[src/rtl/jpeg_pkg.sv]
// Shared constants and types for the JPEG quantize + zigzag stage.
package jpeg_pkg;

  localparam int COEF_WIDTH  = 16;
  localparam int RECIP_WIDTH = 16;

  typedef logic signed [COEF_WIDTH-1:0] quant_coef_t;

  typedef enum logic [1:0] {
    QZ_IDLE  = 2'd0,
    QZ_RUN   = 2'd1,
    QZ_DRAIN = 2'd2
  } qz_state_t;

  // Natural (row-major) address of each zigzag position.
  localparam logic [5:0] ZIGZAG_TO_NATURAL [64] = '{
    6'd0,  6'd1,  6'd8,  6'd16, 6'd9,  6'd2,  6'd3,  6'd10,
    6'd17, 6'd24, 6'd32, 6'd25, 6'd18, 6'd11, 6'd4,  6'd5,
    6'd12, 6'd19, 6'd26, 6'd33, 6'd40, 6'd48, 6'd41, 6'd34,
    6'd27, 6'd20, 6'd13, 6'd6,  6'd7,  6'd14, 6'd21, 6'd28,
    6'd35, 6'd42, 6'd49, 6'd56, 6'd57, 6'd50, 6'd43, 6'd36,
    6'd29, 6'd22, 6'd15, 6'd23, 6'd30, 6'd37, 6'd44, 6'd51,
    6'd58, 6'd59, 6'd52, 6'd45, 6'd38, 6'd31, 6'd39, 6'd46,
    6'd53, 6'd60, 6'd61, 6'd54, 6'd47, 6'd55, 6'd62, 6'd63
  };

endpackage

[src/rtl/jpeg_quant_zigzag_if.sv]
// Coefficient-buffer read port plus zigzag output stream of the quantizer.
interface jpeg_quant_zigzag_if #(
  parameter int OUT_WIDTH = 12
);
  import jpeg_pkg::*;

  logic [5:0]                  coef_rd_addr;
  logic                        coef_rd_en;
  quant_coef_t                 coef_rd_data;
  logic [RECIP_WIDTH-1:0]      recip_data;
  logic                        out_valid;
  logic                        out_ready;
  logic signed [OUT_WIDTH-1:0] out_data;
  logic [5:0]                  out_index;
  logic                        out_last;

  modport master (
    output coef_rd_addr, coef_rd_en, out_valid, out_data, out_index, out_last,
    input  coef_rd_data, recip_data, out_ready
  );

  modport slave (
    input  coef_rd_addr, coef_rd_en, out_valid, out_data, out_index, out_last,
    output coef_rd_data, recip_data, out_ready
  );

endinterface

[src/rtl/quant_stream_fifo.sv]
// Small synchronous FIFO buffering quantized coefficients ahead of the stream port.
module quant_stream_fifo #(
  parameter int WIDTH = 18,
  parameter int DEPTH = 4
) (
  input  logic                     clock,
  input  logic                     reset,
  input  logic                     push,
  input  logic [WIDTH-1:0]         push_data,
  input  logic                     pop,
  output logic [WIDTH-1:0]         pop_data,
  output logic [$clog2(DEPTH):0]   count,
  output logic                     full,
  output logic                     empty
);
  localparam int PTR_W = $clog2(DEPTH);
  localparam logic [PTR_W:0]   FULL_CNT = (PTR_W + 1)'(DEPTH);
  localparam logic [PTR_W:0]   ONE_CNT  = {{PTR_W{1'b0}}, 1'b1};
  localparam logic [PTR_W-1:0] ONE_PTR  = {{(PTR_W - 1){1'b0}}, 1'b1};

  logic [WIDTH-1:0] mem_r [DEPTH];
  logic [PTR_W-1:0] wr_ptr_r;
  logic [PTR_W-1:0] rd_ptr_r;
  logic [PTR_W:0]   count_r;
  logic             do_push_s;
  logic             do_pop_s;

  assign full      = (count_r == FULL_CNT);
  assign empty     = (count_r == {(PTR_W + 1){1'b0}});
  assign count     = count_r;
  assign pop_data  = mem_r[rd_ptr_r];
  assign do_push_s = push & ~full;
  assign do_pop_s  = pop & ~empty;

  // Storage, pointers and occupancy; storage is cleared so the head reads 0 after reset.
  always_ff @(posedge clock or posedge reset) begin
    if (reset) begin
      for (int i = 0; i < DEPTH; i++) begin
        mem_r[i] <= {WIDTH{1'b0}};
      end
      wr_ptr_r <= {PTR_W{1'b0}};
      rd_ptr_r <= {PTR_W{1'b0}};
      count_r  <= {(PTR_W + 1){1'b0}};
    end else begin
      if (do_push_s) begin
        mem_r[wr_ptr_r] <= push_data;
        wr_ptr_r        <= wr_ptr_r + ONE_PTR;
      end
      if (do_pop_s) begin
        rd_ptr_r <= rd_ptr_r + ONE_PTR;
      end
      case ({do_push_s, do_pop_s})
        2'b10:   count_r <= count_r + ONE_CNT;
        2'b01:   count_r <= count_r - ONE_CNT;
        default: count_r <= count_r;
      endcase
    end
  end

endmodule

[src/rtl/jpeg_quant_zigzag.sv]
// Quantizes one 8x8 DCT block by reciprocal multiply and streams it in zigzag order.
// Optional feature macro QUANT_NZ_COUNT_EN adds the nz_count AC non-zero counter port.
module jpeg_quant_zigzag
  import jpeg_pkg::*;
#(
  parameter int DCT_SHIFT  = 3,
  parameter int OUT_WIDTH  = 12,
  parameter int FIFO_DEPTH = 4
) (
  input  logic clock,
  input  logic reset,
  input  logic start,
  output logic busy,
  output logic done,
`ifdef QUANT_NZ_COUNT_EN
  output logic [6:0] nz_count,
`endif
  jpeg_quant_zigzag_if.master bus
);
  localparam int CNT_W   = $clog2(FIFO_DEPTH) + 1;
  localparam int ENTRY_W = OUT_WIDTH + 6;
  localparam int SHIFT   = 15 + DCT_SHIFT;
  localparam int PROD_W  = COEF_WIDTH + RECIP_WIDTH + 1;

  localparam logic [PROD_W:0] HALF     = {{PROD_W{1'b0}}, 1'b1} << (SHIFT - 1);
  localparam logic [PROD_W:0] POS_MAX  = {{(PROD_W + 2 - OUT_WIDTH){1'b0}}, {(OUT_WIDTH - 1){1'b1}}};
  localparam logic [PROD_W:0] NEG_MAG  = {{PROD_W{1'b0}}, 1'b1} << (OUT_WIDTH - 1);
  localparam logic signed [OUT_WIDTH-1:0] Q_MAX = {1'b0, {(OUT_WIDTH - 1){1'b1}}};
  localparam logic signed [OUT_WIDTH-1:0] Q_MIN = {1'b1, {(OUT_WIDTH - 1){1'b0}}};
  localparam logic [CNT_W:0]   DEPTH_LIM = (CNT_W + 1)'(FIFO_DEPTH);
  localparam logic [CNT_W-1:0] ONE_CNT   = {{(CNT_W - 1){1'b0}}, 1'b1};

  // Round half away from zero on the magnitude, then saturate to the output range.
  function automatic logic signed [OUT_WIDTH-1:0] quantize(input logic signed [PROD_W-1:0] p);
    logic            neg;
    logic [PROD_W:0] mag;
    logic [PROD_W:0] m;
    neg = p[PROD_W-1];
    if (neg) begin
      mag = {(PROD_W + 1){1'b0}} - {p[PROD_W-1], p};
    end else begin
      mag = {1'b0, p};
    end
    m = (mag + HALF) >> SHIFT;
    if (!neg) begin
      if (m > POS_MAX) quantize = Q_MAX;
      else             quantize = $signed(m[OUT_WIDTH-1:0]);
    end else if (m > NEG_MAG) begin
      quantize = Q_MIN;
    end else begin
      quantize = $signed(~m[OUT_WIDTH-1:0] + {{(OUT_WIDTH - 1){1'b0}}, 1'b1});
    end
  endfunction

  qz_state_t                 state_r;
  logic                      busy_r;
  logic [5:0]                zz_rd_r;
  logic [5:0]                zz_out_r;
  logic [CNT_W-1:0]          inflight_r;
  logic                      rd_en_r;
  logic [5:0]                rd_addr_r;
  logic [5:0]                idx0_r;
  logic                      v1_r;
  logic [5:0]                idx1_r;
  logic                      v2_r;
  logic [5:0]                idx2_r;
  logic signed [PROD_W-1:0]  prod_r;
  logic signed [PROD_W-1:0]  coef_x_s;
  logic signed [PROD_W-1:0]  recip_x_s;
  logic                      issue_s;
  logic                      hs_s;
  logic [CNT_W:0]            occupancy_s;
  logic [CNT_W-1:0]          fifo_count_s;
  logic                      fifo_full_s;
  logic                      fifo_empty_s;
  logic [ENTRY_W-1:0]        push_data_s;
  logic [ENTRY_W-1:0]        head_s;

  assign occupancy_s = {1'b0, fifo_count_s} + {1'b0, inflight_r};
  assign hs_s        = bus.out_valid & bus.out_ready;
  assign done        = (state_r == QZ_DRAIN) & hs_s & (zz_out_r == 6'd63);
  assign busy        = busy_r;
  assign coef_x_s    = {{(PROD_W - COEF_WIDTH){bus.coef_rd_data[COEF_WIDTH-1]}}, bus.coef_rd_data};
  assign recip_x_s   = {{(PROD_W - RECIP_WIDTH){1'b0}}, bus.recip_data};
  assign push_data_s = {quantize(prod_r), idx2_r};

  // Reads are only issued when every in-flight result is guaranteed a FIFO slot.
  always_comb begin
    issue_s = 1'b0;
    if ((state_r == QZ_RUN) && !fifo_full_s && (occupancy_s < DEPTH_LIM)) begin
      issue_s = 1'b1;
    end else begin
      issue_s = 1'b0;
    end
  end

  // Block sequencer: read issue, zigzag counters and busy flag.
  always_ff @(posedge clock or posedge reset) begin
    if (reset) begin
      state_r   <= QZ_IDLE;
      busy_r    <= 1'b0;
      zz_rd_r   <= 6'd0;
      zz_out_r  <= 6'd0;
      rd_en_r   <= 1'b0;
      rd_addr_r <= 6'd0;
      idx0_r    <= 6'd0;
    end else begin
      rd_en_r <= issue_s;
      if (issue_s) begin
        rd_addr_r <= ZIGZAG_TO_NATURAL[zz_rd_r];
        idx0_r    <= zz_rd_r;
      end
      case (state_r)
        QZ_IDLE: begin
          if (start) begin
            state_r  <= QZ_RUN;
            busy_r   <= 1'b1;
            zz_rd_r  <= 6'd0;
            zz_out_r <= 6'd0;
          end
        end
        QZ_RUN: begin
          if (issue_s) begin
            zz_rd_r <= zz_rd_r + 6'd1;
            if (zz_rd_r == 6'd63) state_r <= QZ_DRAIN;
          end
          if (hs_s) zz_out_r <= zz_out_r + 6'd1;
        end
        QZ_DRAIN: begin
          if (hs_s) zz_out_r <= zz_out_r + 6'd1;
          if (done) begin
            state_r <= QZ_IDLE;
            busy_r  <= 1'b0;
          end
        end
        default: begin
          state_r <= QZ_IDLE;
          busy_r  <= 1'b0;
        end
      endcase
    end
  end

  // Reads issued but not yet written into the FIFO.
  always_ff @(posedge clock or posedge reset) begin
    if (reset) begin
      inflight_r <= {CNT_W{1'b0}};
    end else begin
      case ({issue_s, v2_r})
        2'b10:   inflight_r <= inflight_r + ONE_CNT;
        2'b01:   inflight_r <= inflight_r - ONE_CNT;
        default: inflight_r <= inflight_r;
      endcase
    end
  end

  // Data returns one cycle after the read; the product is registered, then rounded on push.
  always_ff @(posedge clock or posedge reset) begin
    if (reset) begin
      v1_r   <= 1'b0;
      idx1_r <= 6'd0;
      v2_r   <= 1'b0;
      idx2_r <= 6'd0;
      prod_r <= {PROD_W{1'b0}};
    end else begin
      v1_r   <= rd_en_r;
      idx1_r <= idx0_r;
      v2_r   <= v1_r;
      idx2_r <= idx1_r;
      if (v1_r) prod_r <= coef_x_s * recip_x_s;
    end
  end

  quant_stream_fifo #(
    .WIDTH (ENTRY_W),
    .DEPTH (FIFO_DEPTH)
  ) u_fifo (
    .clock     (clock),
    .reset     (reset),
    .push      (v2_r),
    .push_data (push_data_s),
    .pop       (hs_s),
    .pop_data  (head_s),
    .count     (fifo_count_s),
    .full      (fifo_full_s),
    .empty     (fifo_empty_s)
  );

  assign bus.coef_rd_en   = rd_en_r;
  assign bus.coef_rd_addr = rd_addr_r;
  assign bus.out_valid    = ~fifo_empty_s;
  assign bus.out_data     = head_s[ENTRY_W-1:6];
  assign bus.out_index    = head_s[5:0];
  assign bus.out_last     = ~fifo_empty_s & (head_s[5:0] == 6'd63);

`ifdef QUANT_NZ_COUNT_EN
  logic [6:0] nz_count_r;

  // Non-zero AC outputs of the current block, frozen once the block completes.
  always_ff @(posedge clock or posedge reset) begin
    if (reset) begin
      nz_count_r <= 7'd0;
    end else if ((state_r == QZ_IDLE) && start) begin
      nz_count_r <= 7'd0;
    end else if (hs_s && (bus.out_index != 6'd0) && (bus.out_data != {OUT_WIDTH{1'b0}})) begin
      nz_count_r <= nz_count_r + 7'd1;
    end else begin
      nz_count_r <= nz_count_r;
    end
  end

  assign nz_count = nz_count_r;
`endif

endmodule

[src/flat_wrapper.sv]
// flat-port wrapper written by rule: the top's interface ports become plain ports
module jpeg_quant_zigzag_flat import jpeg_pkg::*;
#(
  parameter int DCT_SHIFT  = 3,
  parameter int OUT_WIDTH  = 12,
  parameter int FIFO_DEPTH = 4
)
  (clock, reset, start, busy, done, bus_coef_rd_addr, bus_coef_rd_en, bus_out_valid, bus_out_data, bus_out_index, bus_out_last, bus_coef_rd_data, bus_recip_data, bus_out_ready);
  jpeg_quant_zigzag_if #(.OUT_WIDTH(OUT_WIDTH)) bus_i ();
  input  logic clock;
  input  logic reset;
  input  logic start;
  output logic busy;
  output logic done;
  output wire logic [$bits(bus_i.coef_rd_addr)-1:0] bus_coef_rd_addr;
  output wire logic [$bits(bus_i.coef_rd_en)-1:0] bus_coef_rd_en;
  output wire logic [$bits(bus_i.out_valid)-1:0] bus_out_valid;
  output wire logic [$bits(bus_i.out_data)-1:0] bus_out_data;
  output wire logic [$bits(bus_i.out_index)-1:0] bus_out_index;
  output wire logic [$bits(bus_i.out_last)-1:0] bus_out_last;
  input wire logic [$bits(bus_i.coef_rd_data)-1:0] bus_coef_rd_data;
  input wire logic [$bits(bus_i.recip_data)-1:0] bus_recip_data;
  input wire logic [$bits(bus_i.out_ready)-1:0] bus_out_ready;
  assign bus_coef_rd_addr = bus_i.coef_rd_addr;
  assign bus_coef_rd_en = bus_i.coef_rd_en;
  assign bus_out_valid = bus_i.out_valid;
  assign bus_out_data = bus_i.out_data;
  assign bus_out_index = bus_i.out_index;
  assign bus_out_last = bus_i.out_last;
  assign bus_i.coef_rd_data = bus_coef_rd_data;
  assign bus_i.recip_data = bus_recip_data;
  assign bus_i.out_ready = bus_out_ready;
  jpeg_quant_zigzag #(.DCT_SHIFT(DCT_SHIFT), .OUT_WIDTH(OUT_WIDTH), .FIFO_DEPTH(FIFO_DEPTH)) u_core (.clock(clock), .reset(reset), .start(start), .busy(busy), .done(done), .bus(bus_i));
endmodule
[config.mk]
export PLATFORM = ihp-sg13g2
export DESIGN_NAME = jpeg_quant_zigzag_flat
export DESIGN_NICKNAME = d
export VERILOG_FILES = /design/src/rtl/jpeg_pkg.sv /design/src/rtl/jpeg_quant_zigzag_if.sv /design/src/rtl/quant_stream_fifo.sv /design/src/rtl/jpeg_quant_zigzag.sv /design/src/flat_wrapper.sv
export SDC_FILE = /design/constraint.sdc
export NUM_CORES = 1
export LEC_CHECK = 0
export BUFFER_PORTS_ARGS = -buffer_cell sg13g2_buf_2
export CAP_MARGIN = 20
export CORE_MARGIN = 30
export CORE_UTILIZATION = 56
export CTS_BUF_LIST = sg13g2_buf_16
export CTS_CLUSTER_SIZE = 7
export DETAILED_ROUTE_END_ITERATION = 16
export GPL_TIMING_DRIVEN = 1
export PLACE_DENSITY = 0.86
export SLEW_MARGIN = 20
export SYNTH_ARGS = -nofsm -noshare
export SYNTH_HDL_FRONTEND = slang
export SYNTH_SLANG_ARGS = --single-unit
[constraint.sdc]
create_clock -name clock -period 4.39 [get_ports clock]
set_clock_uncertainty 0.2 [all_clocks]
set_input_delay 0.878 -clock clock [delete_from_list [all_inputs] [get_ports clock]]
set_output_delay 0.878 -clock clock [all_outputs]
set_load 0.01 [all_outputs]
Yosys cells after proc, flatten, opt, wreduce, memory -nomap -nowiden
Memories as Yosys holds them, arrays and structs flattened. A register that Yosys moved wholly into a read port is not among the register bits.
Index checks and enable logic that the tools add are counted.
Storage, ports and cells
  register bits: 151
  memory bits (read-only): 384
  bits of input ports: 36
  output and inout port bits: 29
  word-level logic and storage cells: 108
  memories kept: 1
Operators by class
  $add $sub $neg: 12
  multiply operators: 1
  magnitude comparators: 6
  eq/ne operators: 15
  muxes and demuxes: 26
  bitwise operators: 13
  reductions and logical operators: 15
Memories
  (no name shown): words 64, bits a word 6, rd ports 1, clocked after Yosys merged registers in 1, wr ports 0, line jpeg_quant_zigzag.sv:110  | rd_addr_r <= ZIGZAG_TO_NATURAL[zz_rd_r];
Operators with widths (count)
  $bwmux 72: 1
  $mux 18: 3
  $bmux 18 s2: 1
  $demux 18 s2: 1
  $mux 12: 3
  $add 34x18->34 const B: 1
  $mux 34: 1
  $sub 1x33->34 const A: 1
  $mul 16x17->33: 1
  $pmux 6 s2: 2
  $eq 6x6->1 const B: 3
  $mux 6: 3
  $gt 16x11->1 const B: 1
  $gt 16x12->1 const B: 1
  $add 12x1->12 const B: 1
  $add 6x1->6 const B: 2
  $not 12->12: 1
  $pmux 3 s2: 2
  $reduce_and 3->1: 3
  $mux 2: 4
  $reduce_bool 2->1: 4
  $not 6->7: 1
  $add 3x1->3 const B: 2
  $and 1x1->1: 6
  22 further kinds: 39

Logic depth before layout (Yosys ltp)
Gate-level depths: netlist of the first run.
  word-level depth: 8
  gate-level depth with buffers: 30
  mapped depth without buffers: 23

Modules after synthesis
Synthesis of the first run repeated with hierarchy kept, for this count alone.
Second synthesis, totals
  cell total of the unflattened synthesis: 2861
  area total of the unflattened synthesis: 35936.6 um^2
By module, submodules not included
  jpeg_quant_zigzag: times used 1, cells each 2636, area each 29352.2 um^2, sequential area each 3772.1 um^2
  quant_stream_fifo: times used 1, cells each 225, area each 6584.5 um^2, sequential area each 3870.1 um^2

Least setup slack after synthesis of the first run
Ideal clock, no wire load.
  kind: input port to flip-flop
  start point: in bus_coef_rd_data[5]
  end point: reg u_core.prod_r[21]
  library setup time: 118 ps
  arrival time: 3922 ps
  data required time: 4072 ps
  setup slack: 149 ps
  stages on the path: 28
  cell sequence: buf_8 nand2_2 xnor2_1 xnor2_1 a21o_1 buf_4 nand2_2 o21ai_1 buf_2 a21o_1 buf_2 a21o_1 buf_2 a221oi_1 nor4_2 xnor2_1 o21ai_1 o21ai_1 a21o_1 a21o_1 a21o_2 nand2_1 a21o_1 a21oi_1 o21ai_1 a221oi_1 xnor2_1 mux2_1
Between the ends
  longest elaborated chain between the ends: 1
Ends and longest elaborated chain
  start: declaration: line flat_wrapper.sv:21  | input wire logic [$bits(bus_i.coef_rd_data)-1:0] bus_coef_rd_data;
  $mul 16x17->33: line jpeg_quant_zigzag.sv:170  | if (v1_r) prod_r <= coef_x_s * recip_x_s;
  end signal: assignment: line jpeg_quant_zigzag.sv:164  | prod_r <= {PROD_W{1'b0}};
  end signal: assignment: line jpeg_quant_zigzag.sv:170
  end: declaration: line jpeg_quant_zigzag.sv:67  | logic signed [PROD_W-1:0] prod_r;
Every way passes these cells.
A chain may end at the register's enable or synchronous reset.

Worst setup path after layout of the first run
  start point: in bus_recip_data[0]
  end point: reg u_core.prod_r[30]
Between the ends
  longest elaborated chain between the ends: 1
Ends and longest elaborated chain
  start: declaration: line flat_wrapper.sv:22  | input wire logic [$bits(bus_i.recip_data)-1:0] bus_recip_data;
  $mul 16x17->33: line jpeg_quant_zigzag.sv:170
Every way passes these cells.

==> impl_metrics.ini, run 1 <==
[worst_setup_path]
critPathKind = input port to flip-flop
r2r-end = u_core.u_fifo.mem_r[31]
critPathMaxFanout = 8
start_kind = input port
timing.rr.start = u_core.prod_r[6]
r2r_slack_ns = 0.64
r2r_cells = 21
arrival_ns = 4.48
worstPathRequired_ns = 4.35
crit_path_end_kind = flip-flop

[cts]
cts_tree = built
clock_sinks = 156
clk_latency_ns = 0.28
cts_buffer_depth = 3
htree_levels = 5
cts.root.buffer_cell = buf_16
cts.reportedPaths.clkPinSlew_ns = 0.02
cts_buffers = 49

[floorplan]
start_util_pct = 56.72
die-height_um = 320.0
core.rowCount = 68
io_pins = 65
core-area_um2 = 66750
dieArea_um2 = 102400
n_tap_cell = 0
dieWidth_um = 320.0

[job]
maxCapViolations = 0

[finish]
drive_gt1_share_pct = 10.23
layout.cells.non_filler = 3694
layout_commonest_cell = buf_1
seq_area_um2 = 7642
multi_input_area_um2 = 26630
utilization_pct = 68.26
final_cell_mix = buf_1, nand2_1, xnor2_1
nets = 3728
syn2layout_area_growth_pct = 20.36
fillerInstances = 3008
diodes = 0

[yosys]
syn_area_um2 = 37860
synth_top_area_share_pct = 20.19
seq_area_frac_synth_pct = 20.19
avgSynthCellArea_um2 = 12.52
yosysTopAreaCell = dfrbpq_1
synth-simple-area-share_pct = 27.00
synth_cell_type_count = 39
synth_area_leaders = dfrbpq_1, xnor2_1, nand2_1
yosysWarnings = 1
synth_xor_xnor_area_share_pct = 18.44
ys_seq_elements = 156
synth_comb_area_leader = simple AND/OR/NAND/NOR gates
synth_compound_area_share_pct = 17.60
synthFlopType = dfrbpq_1
syn_nets = 3060
synthMuxAreaShare_pct = 6.365
netlist_instances = 3024

[power_and_ir_drop]
power.density_nw_per_um2 = 321.7
seq_power_share_pct = 22.5
combinationalPowerShare_pct = 62.5
p_leak_nw = 1717
intPower_mw = 8.766
p_clk_share_pct = 15.0
p_switching_mw = 5.892
ir_worst_vdd_mv = 12.39
netSwitchingFraction_pct = 40.19

[sta]
tightest_slew_ns = 0.6452
drv_fanout = 1
setup_tns_ns = -0.6833
fin_crit_sh_pct = 103.1
setup_ws_ns = -0.1345
slew_viol_final = 0
min_period_ns = 4.524
hold_viol_final = 0
finalSetupViolCount = 8
grt_setup_unrepaired = yes
relSlewSlack_pct = 74.27
max_freq_mhz = 221.0

[route]
dr.pass1.iters = 5
totalWireLength_um = 91740
drtAntennaViolNets = 0
drc = 0
drt_iter0_markers = 2130
wl_per_cell_um = 24.84
routed_via_density = 6.621
via_count = 24459

[place]
place.gp.congestion = 0.5294
dp.cells = 3546
dpl.hpwl_um = 67690
port_buffers = 64

[global_route]
grt_pass1_vias = 21793
grt_start_max_net_pins = 17
grt_first_pass_wirelength_um = 136700
antenna_found_initial = 0
overflow = 0
grt_util_all_layers_pct = 10.55

[min_path]
hp-class = flip-flop to flip-flop
hold_depth = 0
hold_start = u_core.idx1_r[3]
whs_endpoint = u_core.idx2_r[3]

[run_status]
run_status = finished with violations
violations = max-fanout violations, negative setup slack
## routing by layer
metal   track usage [%]  up-vias  part of all wire [%]  routed length [um]
Metal1                -    11631                     -                   -
Metal2            27.90    11175                    51               46690
Metal3            14.68     1618                    38               34490
Metal4            1.093       35                    11               10370
Metal5                0        -                  0.21                 191
## metrics by stage
stage	cell area [um2]	total power, mW	setup WS (ns)	hold WS [ns]
floorplan	37860	9.242	0.1495	-0.01642
global placement	41380	11.10	-0.1659	-0.01354
detailed placement	41380	11.58	-0.3601	-0.01414
CTS	43720	13.96	0.003801	0.004412
global route	45570	15.59	-0.3513	0.001027
finish	45570	14.66	-0.1345	0.002176
## power groups by stage
| stage | sequential (mW) | clock [mW] | combinational (mW) |
|---|---|---|---|
| 6_report | 3.29 | 2.20 | 9.17 |
| 5_1_grt | 3.34 | 2.26 | 9.98 |
| 4_1_cts | 3.29 | 2.20 | 8.47 |
| 3_5_place_dp | 3.27 | 0 | 8.32 |
| 3_3_place_gp | 3.21 | 0 | 7.89 |
| 2_1_floorplan | 3.07 | 0 | 6.17 |
## kinds of logic (layout without fill, tap and decap cells)
| logic type | count (synthesis) | count (layout) |
|---|---|---|
| AO/OA/AOI/OAI | 673 | 673 |
| XOR/XNOR | 481 | 481 |
| buffers and inverters | 404 | 1074 |
| flip-flops | 156 | 156 |
| multiplexers | 113 | 113 |
| AND/OR/NAND/NOR | 1197 | 1197 |
## area by class of cell
class | instances | area share (%)
repair buffers | 933 | 18.80
clock buffers | 49 | 4.878
inverters | 88 | 1.055
flip-flops and latches | 156 | 16.77
clock inverters | 4 | 0.04778
multi-input cells | 2464 | 58.45
## state kept, by name (all words and copies together) (netlist names)
signal and flops:
u_core.zz_out_r 6, u_core.idx2_r 6, u_core.v1_r 1, u_core.idx0_r 6, u_core.u_fifo.count 3, u_core.prod_r 32, u_core.inflight_r 3, u_core.u_fifo.rd_ptr_r 2
u_core.state_r 2, u_core.u_fifo.mem_r 72, u_core.zz_rd_r 6, u_core.bus.coef_rd_addr 6, u_core.bus.coef_rd_en 1, u_core.u_fifo.wr_ptr_r 2, u_core.busy 1, u_core.v2_r 1
u_core.idx1_r 6
## timing repair
item,in CTS,in global routing
setup buffers,3,88
resized for setup,0,168
pin swaps,3,193
cloned,0,0
endpoints found under the hold margin,4,0
hold buffers,4,0
endpoints found under the setup margin,4,12
## critical path, cell delays in order
cell     delay [ns]
buf_4          0.10
buf_2          0.09
buf_2          0.13
nand2_1        0.10
nor2_1         0.16
xor2_1         0.21
xnor2_1        0.17
xnor2_1        0.15
xnor2_1        0.19
xnor2_1        0.15
buf_2          0.12
inv_2          0.04
and4_1         0.10
nor4_2         0.15
xnor2_1        0.19
o21ai_1        0.10
o21ai_1        0.17
a21o_1         0.19
a21oi_2        0.08
o21ai_1        0.12
a21o_2         0.16
a22oi_1        0.07
o21ai_1        0.15
a22oi_1        0.11
o21ai_1        0.15
xnor2_1        0.13
mux2_1         0.12
## how the worst max path moves through the flow
stage	start	endpoint	slack [ns]
finish	bus_recip_data[0]	u_core.prod_r[30]	-0.13
floorplan	bus_coef_rd_data[5]	u_core.prod_r[21]	0.15
CTS	bus_coef_rd_data[6]	u_core.prod_r[30]	0.004
global route	bus_recip_data[0]	u_core.prod_r[30]	-0.35
detailed placement	bus_coef_rd_data[3]	u_core.prod_r[30]	-0.36
global placement	bus_coef_rd_data[3]	u_core.prod_r[29]	-0.17
## Yosys cell counts (2+ instances only)
cell        n
nand2_1   455
xnor2_1   353
o21ai_1   309
nor2_1    204
a21oi_1   179
buf_1     178
dfrbpq_1  156
xor2_1    128
mux2_1     95
a22oi_1    92
inv_1      87
nand3_1    79
nand4_1    76
buf_2      64
a21o_1     63
or2_1      61
and2_1     60
nand2b_1   59
nor3_1     46
nor2b_1    45
buf_8      43
buf_4      27
nor4_1     24
a221oi_1   20
and3_1     18
mux4_1     18
nand3b_1   18
nand2_2    15
or3_1       9
a21oi_2     8
and4_1      8
nor3_2      6
nor4_2      5
buf_16      4
nor2_2      4
or4_1       4
a21o_2      2
Note: power is estimated with default switching activity, not from simulation.
==> run 2, diff against run 1 <==
CORE_UTILIZATION = 52   (was 56)
GPL_ROUTABILITY_DRIVEN = 1   (was unset)
PLACE_DENSITY = 0.81   (was 0.86)
==> impl_metrics.ini, run 2 (synthesized netlist as in run 1, its figures left out) <==
[sta]
setup_ws_ns = -0.03078
relSlewSlack_pct = 78.55
setup_tns_ns = -0.03078
min_period_ns = 4.421
max_freq_mhz = 226.2
slew_viol_final = 0
grt_setup_unrepaired = yes
tightest_slew_ns = 0.5378
drv_fanout = 1
finalSetupViolCount = 1
hold_viol_final = 0
fin_crit_sh_pct = 100.7

[global_route]
grt_first_pass_wirelength_um = 125900
grt_start_max_net_pins = 17
overflow = 0
grt_util_all_layers_pct = 9.179
antenna_found_initial = 0
grt_pass1_vias = 21093

[cts]
htree_levels = 5
cts.reportedPaths.clkPinSlew_ns = 0.02
clk_latency_ns = 0.29
cts_buffers = 49
clock_sinks = 156
cts_tree = built
cts.root.buffer_cell = buf_16
cts_buffer_depth = 3

[finish]
final_cell_mix = buf_1, nand2_1, xnor2_1
utilization_pct = 64.05
diodes = 0
drive_gt1_share_pct = 10.62
nets = 3821
layout.cells.non_filler = 3787
syn2layout_area_growth_pct = 22.28
fillerInstances = 3621
largest_reg_flops = 72
regMostFlops = u_core.u_fifo.mem_r
biggestRegsByFlops = u_core.u_fifo.mem_r x72, u_core.prod_r x32
layout_commonest_cell = buf_1

[power_and_ir_drop]
intPower_mw = 8.833
power.density_nw_per_um2 = 311.5
p_switching_mw = 5.585
ir_worst_vdd_mv = 8.679
netSwitchingFraction_pct = 38.73
power_mw = 14.42
p_clk_share_pct = 15.2
seq_power_share_pct = 22.6
combinationalPowerShare_pct = 62.2
p_leak_nw = 1980

[floorplan]
die-height_um = 329.8
dieArea_um2 = 108800
core.rowCount = 71
io_pins = 65
core-area_um2 = 72270
start_util_pct = 52.38
n_tap_cell = 0
dieWidth_um = 329.8

[worst_setup_path]
start_kind = input port
arrival_ns = 4.37
worstPathRequired_ns = 4.34
crit_start = bus_recip_data[6]
cp_top_family = buffers and inverters
crit_top_cell = buf_1
critPathMaxFanout = 5
worst-path-buf-inv = 17
critPathSlowestCell = mux2_2
crit_path_end_kind = flip-flop
critPathKind = input port to flip-flop
timing.rr.start = u_core.prod_r[6]
crit_path_max_incr_delay_ns = 0.20

[min_path]
hold_start = u_core.idx0_r[0]
hp-class = flip-flop to flip-flop

[job]
maxCapViolations = 0

[run_status]
run_status = finished with violations
violations = max-fanout violations, negative setup slack

[route]
drt_iter0_markers = 1421
wl_metal2_um = 43460
dr_wl_metal3_um = 34330
wl_per_cell_um = 22.12
wl_metal4_um = 5951
via_count = 23032
totalWireLength_um = 83770
dr.pass1.iters = 5
routed_via_density = 6.082
drtAntennaViolNets = 0
drc = 0

[place]
port_buffers = 64
dp.cells = 3608
place.gp.congestion = 0.4956
dpl.hpwl_um = 63260
==> run 2: through the flow <==
stage	hold WS (ns)	area, um2	worst slack, ns
finish	0.004644	46290	-0.03078
floorplan	-0.01642	37860	0.1495
CTS	0.007401	44160	0.0007594
global placement	-0.01611	41770	-0.2229
detailed placement	-0.01578	41770	-0.3462
global route	0.009203	46290	-0.2534
==> run 2: routing by layer <==
metal   up-vias  share of wire, %  global-route usage [%]
Metal5        -             0.042                       0
Metal4        2               7.1                  0.2894
Metal1    11810                 -                       -
Metal2    10248                52                   23.20
Metal3      972                41                   14.16
==> run 2: power groups by stage <==
stage               Sequential (mW)  Combinational (mW)  Clock [mW]
finish                         3.25                8.98        2.19
global route                   3.31                9.89        2.27
global placement               3.22                8.03           0
detailed placement             3.25                8.24           0
CTS                            3.26                8.34        2.20
floorplan                      3.07                6.17           0
==> run 2: final timing paths <==
path / slack, ns / cells after the start / endpoint
hold / removal: 0.005 / 0 / u_core.idx1_r[0]
max in group asynchronous: 2.26 / 6 / u_core.u_fifo.mem_r[44]
hold reg to reg: 0.005 / 0 / u_core.idx1_r[0]
min in group asynchronous: 0.72 / 2 / u_core.zz_out_r[4]
setup / recovery: -0.03 / 33 / u_core.prod_r[14]
setup reg to reg: 0.71 / 21 / u_core.u_fifo.mem_r[26]
==> run 2: what timing repair did <==
action                     CTS  global route
setup endpoints to repair    4            11
gates cloned                 0             0
pin swaps                    5           213
hold endpoints to repair     5             2
setup buffers                3           119
hold buffers                 5             2
gates resized for setup      5           188
==> run 2: area by class of cell <==
cell class / count / area, um2 / share of cell area (%)
clock buffer: 49 / 2223 / 4.801
clock inverter: 4 / 21.77 / 0.04703
inverter: 88 / 480.8 / 1.039
multi-input combinational: 2464 / 26670 / 57.61
sequential: 156 / 7642 / 16.51
timing repair buffer: 1026 / 9255 / 19.99
==> run 3, diff against run 2 <==
ABC_AREA = 1   (was unset)
CAP_MARGIN = unset   (was 20)
CORE_MARGIN = 20   (was 30)
PLACE_DENSITY = 0.82   (was 0.81)
==> impl_metrics.ini, run 3 <==
[worst_setup_path]
worstPathRequired_ns = 4.35
crit_path_max_incr_delay_ns = 0.18
critPathMaxFanout = 8
start_kind = input port
r2r_cells = 26
crit_path_end_kind = flip-flop
critPathSlowestCell = xnor2_1
crit_top_cell = nand2_2
critPathKind = input port to flip-flop
arrival_ns = 4.23

[yosys]
ys_top_cells_by_count = nand2_1, inv_1, nor2_1
avgSynthCellArea_um2 = 11.61
synth_cell_type_count = 36
ys_seq_elements = 156
syn_area_um2 = 32350
seq_area_frac_synth_pct = 23.63
syn_nets = 2821
synth_most_common_cell = nand2_1
synth_top_area_share_pct = 23.63
synthFlopType = dfrbpq_1
synth_area_leaders = dfrbpq_1, nand2_1, xnor2_1
netlist_instances = 2785
yosysTopAreaCell = dfrbpq_1
yosysWarnings = 1

[cts]
clk_latency_ns = 0.29
cts.root.buffer_cell = buf_16
cts_tree = built
clock_sinks = 156
cts_buffers = 49
htree_levels = 5
cts_buffer_depth = 3
cts.reportedPaths.clkPinSlew_ns = 0.02

[finish]
layout_commonest_cell = nand2_1
biggestRegsByFlops = u_core.u_fifo.mem_r x72, u_core.prod_r x32
multi_input_area_um2 = 21550
final_cell_mix = nand2_1, buf_1, inv_1
drive_gt1_share_pct = 9.378
seq_area_um2 = 7642
regMostFlops = u_core.u_fifo.mem_r
utilization_pct = 60.32
syn2layout_area_growth_pct = 14.14
fillerInstances = 3241
nets = 3169
diodes = 0
largest_reg_flops = 72

[route]
via_count = 18430
wl_per_cell_um = 20.29
drtAntennaViolNets = 0
drt_iter0_markers = 995
drc = 0
totalWireLength_um = 63610
dr.pass1.iters = 5
routed_via_density = 5.879

[sta]
hold_viol_final = 1
grt_setup_unrepaired = yes
min_period_ns = 4.264
hold_slack_ns = -0.001722
drv_fanout = 1
fin_crit_sh_pct = 97.12
finalSetupViolCount = 0
max_freq_mhz = 234.5
tightest_slew_ns = 0.4338
relSlewSlack_pct = 82.70
slew_viol_final = 0
setup_ws_ns = 0.1265

[power_and_ir_drop]
power.density_nw_per_um2 = 344.4
p_leak_nw = 1770
ir_worst_vdd_mv = 13.44
power_mw = 12.72

[floorplan]
n_tap_cell = 0
io_pins = 65
dieWidth_um = 289.4
core-area_um2 = 61210
die-height_um = 289.4
core.rowCount = 65
start_util_pct = 52.85
dieArea_um2 = 83760

[global_route]
grt_start_max_net_pins = 17
metal3_usage_pct = 14.51
grt_use_metal4_pct = 0.1377
antenna_found_initial = 0
grt_first_pass_wirelength_um = 102800
busiest_layer = Metal2
grt_util_all_layers_pct = 9.605
grt.metal2_usage_pct = 24.89
grt_pass1_vias = 17457
overflow = 0

[min_path]
hp-class = flip-flop to flip-flop
hold_depth = 0

[place]
place.gp.congestion = 0.4935
port_buffers = 64
place_ws_ns = -0.1269
dpl.hpwl_um = 50390

[run_status]
violations = negative hold slack, max-fanout violations
run_status = finished with violations

[job]
maxCapViolations = 0
==> run 3: power by group <==
part | internal [mW] | switching, mW
Combinational | 3.35 | 4.08
Clock | 1.62 | 0.579
Sequential | 2.83 | 0.254
==> run 3: cells by family after synthesis <==
logic type,share of synthesized area (%)
buffers and inverters,10.38
xor gates and xnor gates,19.03
AOI/OAI and AO/OA,12.67
DFF,23.63
muxes,1.346
and+or+nand+nor,32.96
==> run 3: final timing paths <==
kind                                    from                 endpoint  slack [ns]
setup / recovery           bus_recip_data[6]        u_core.prod_r[26]        0.13
hold / removal              u_core.idx1_r[5]         u_core.idx2_r[5]      -0.002
setup reg to reg           u_core.prod_r[11]  u_core.u_fifo.mem_r[47]        0.65
hold reg to reg             u_core.idx1_r[5]         u_core.idx2_r[5]      -0.002
max in group asynchronous              reset  u_core.u_fifo.mem_r[46]        2.14
min in group asynchronous              reset    u_core.bus.coef_rd_en        0.69
==> run 3: repair_timing <==
| action | CTS | global route |
|---|---|---|
| endpoints found under the hold margin | 4 | 0 |
| setup buffers | 0 | 43 |
| gates resized for setup | 0 | 80 |
| endpoints found under the setup margin | 0 | 8 |
| hold buffers | 4 | 0 |
==> run 3: routing by layer <==
metal   part of all wire (%)  up-vias  wire length, um
Metal3                    41      694            25850
Metal2                    53     8178            33850
Metal4                   6.0        7             3842
Metal5                  0.11        -               68
Metal1                     -     9551                -
==> run 3: layout make-up <==
class / instances / area share (%)
clock buffers: 49 / 6.020
clock inverters: 4 / 0.05897
inverters: 304 / 4.580
multi-input cells: 2190 / 58.36
flip-flops and latches: 156 / 20.70
repair buffers: 432 / 10.29
==> run 3: worst max-delay path, delay by kind of cell <==
kind | cells | cell delay, ns
AOI/OAI and AO/OA | 1 | 0.13
xor gates and xnor gates | 9 | 1.39
buffers and inverters | 2 | 0.24
and+or+nand+nor | 25 | 1.59
==> run 3: metrics by stage <==
step	area [um2]	instances	setup TNS, ns
finish	36920	3135	0
floorplan	32350	2785	0
CTS	36170	3092	0
global route	36920	3135	-1.011
global placement	33860	3035	0
detailed placement	33860	3035	-0.5780
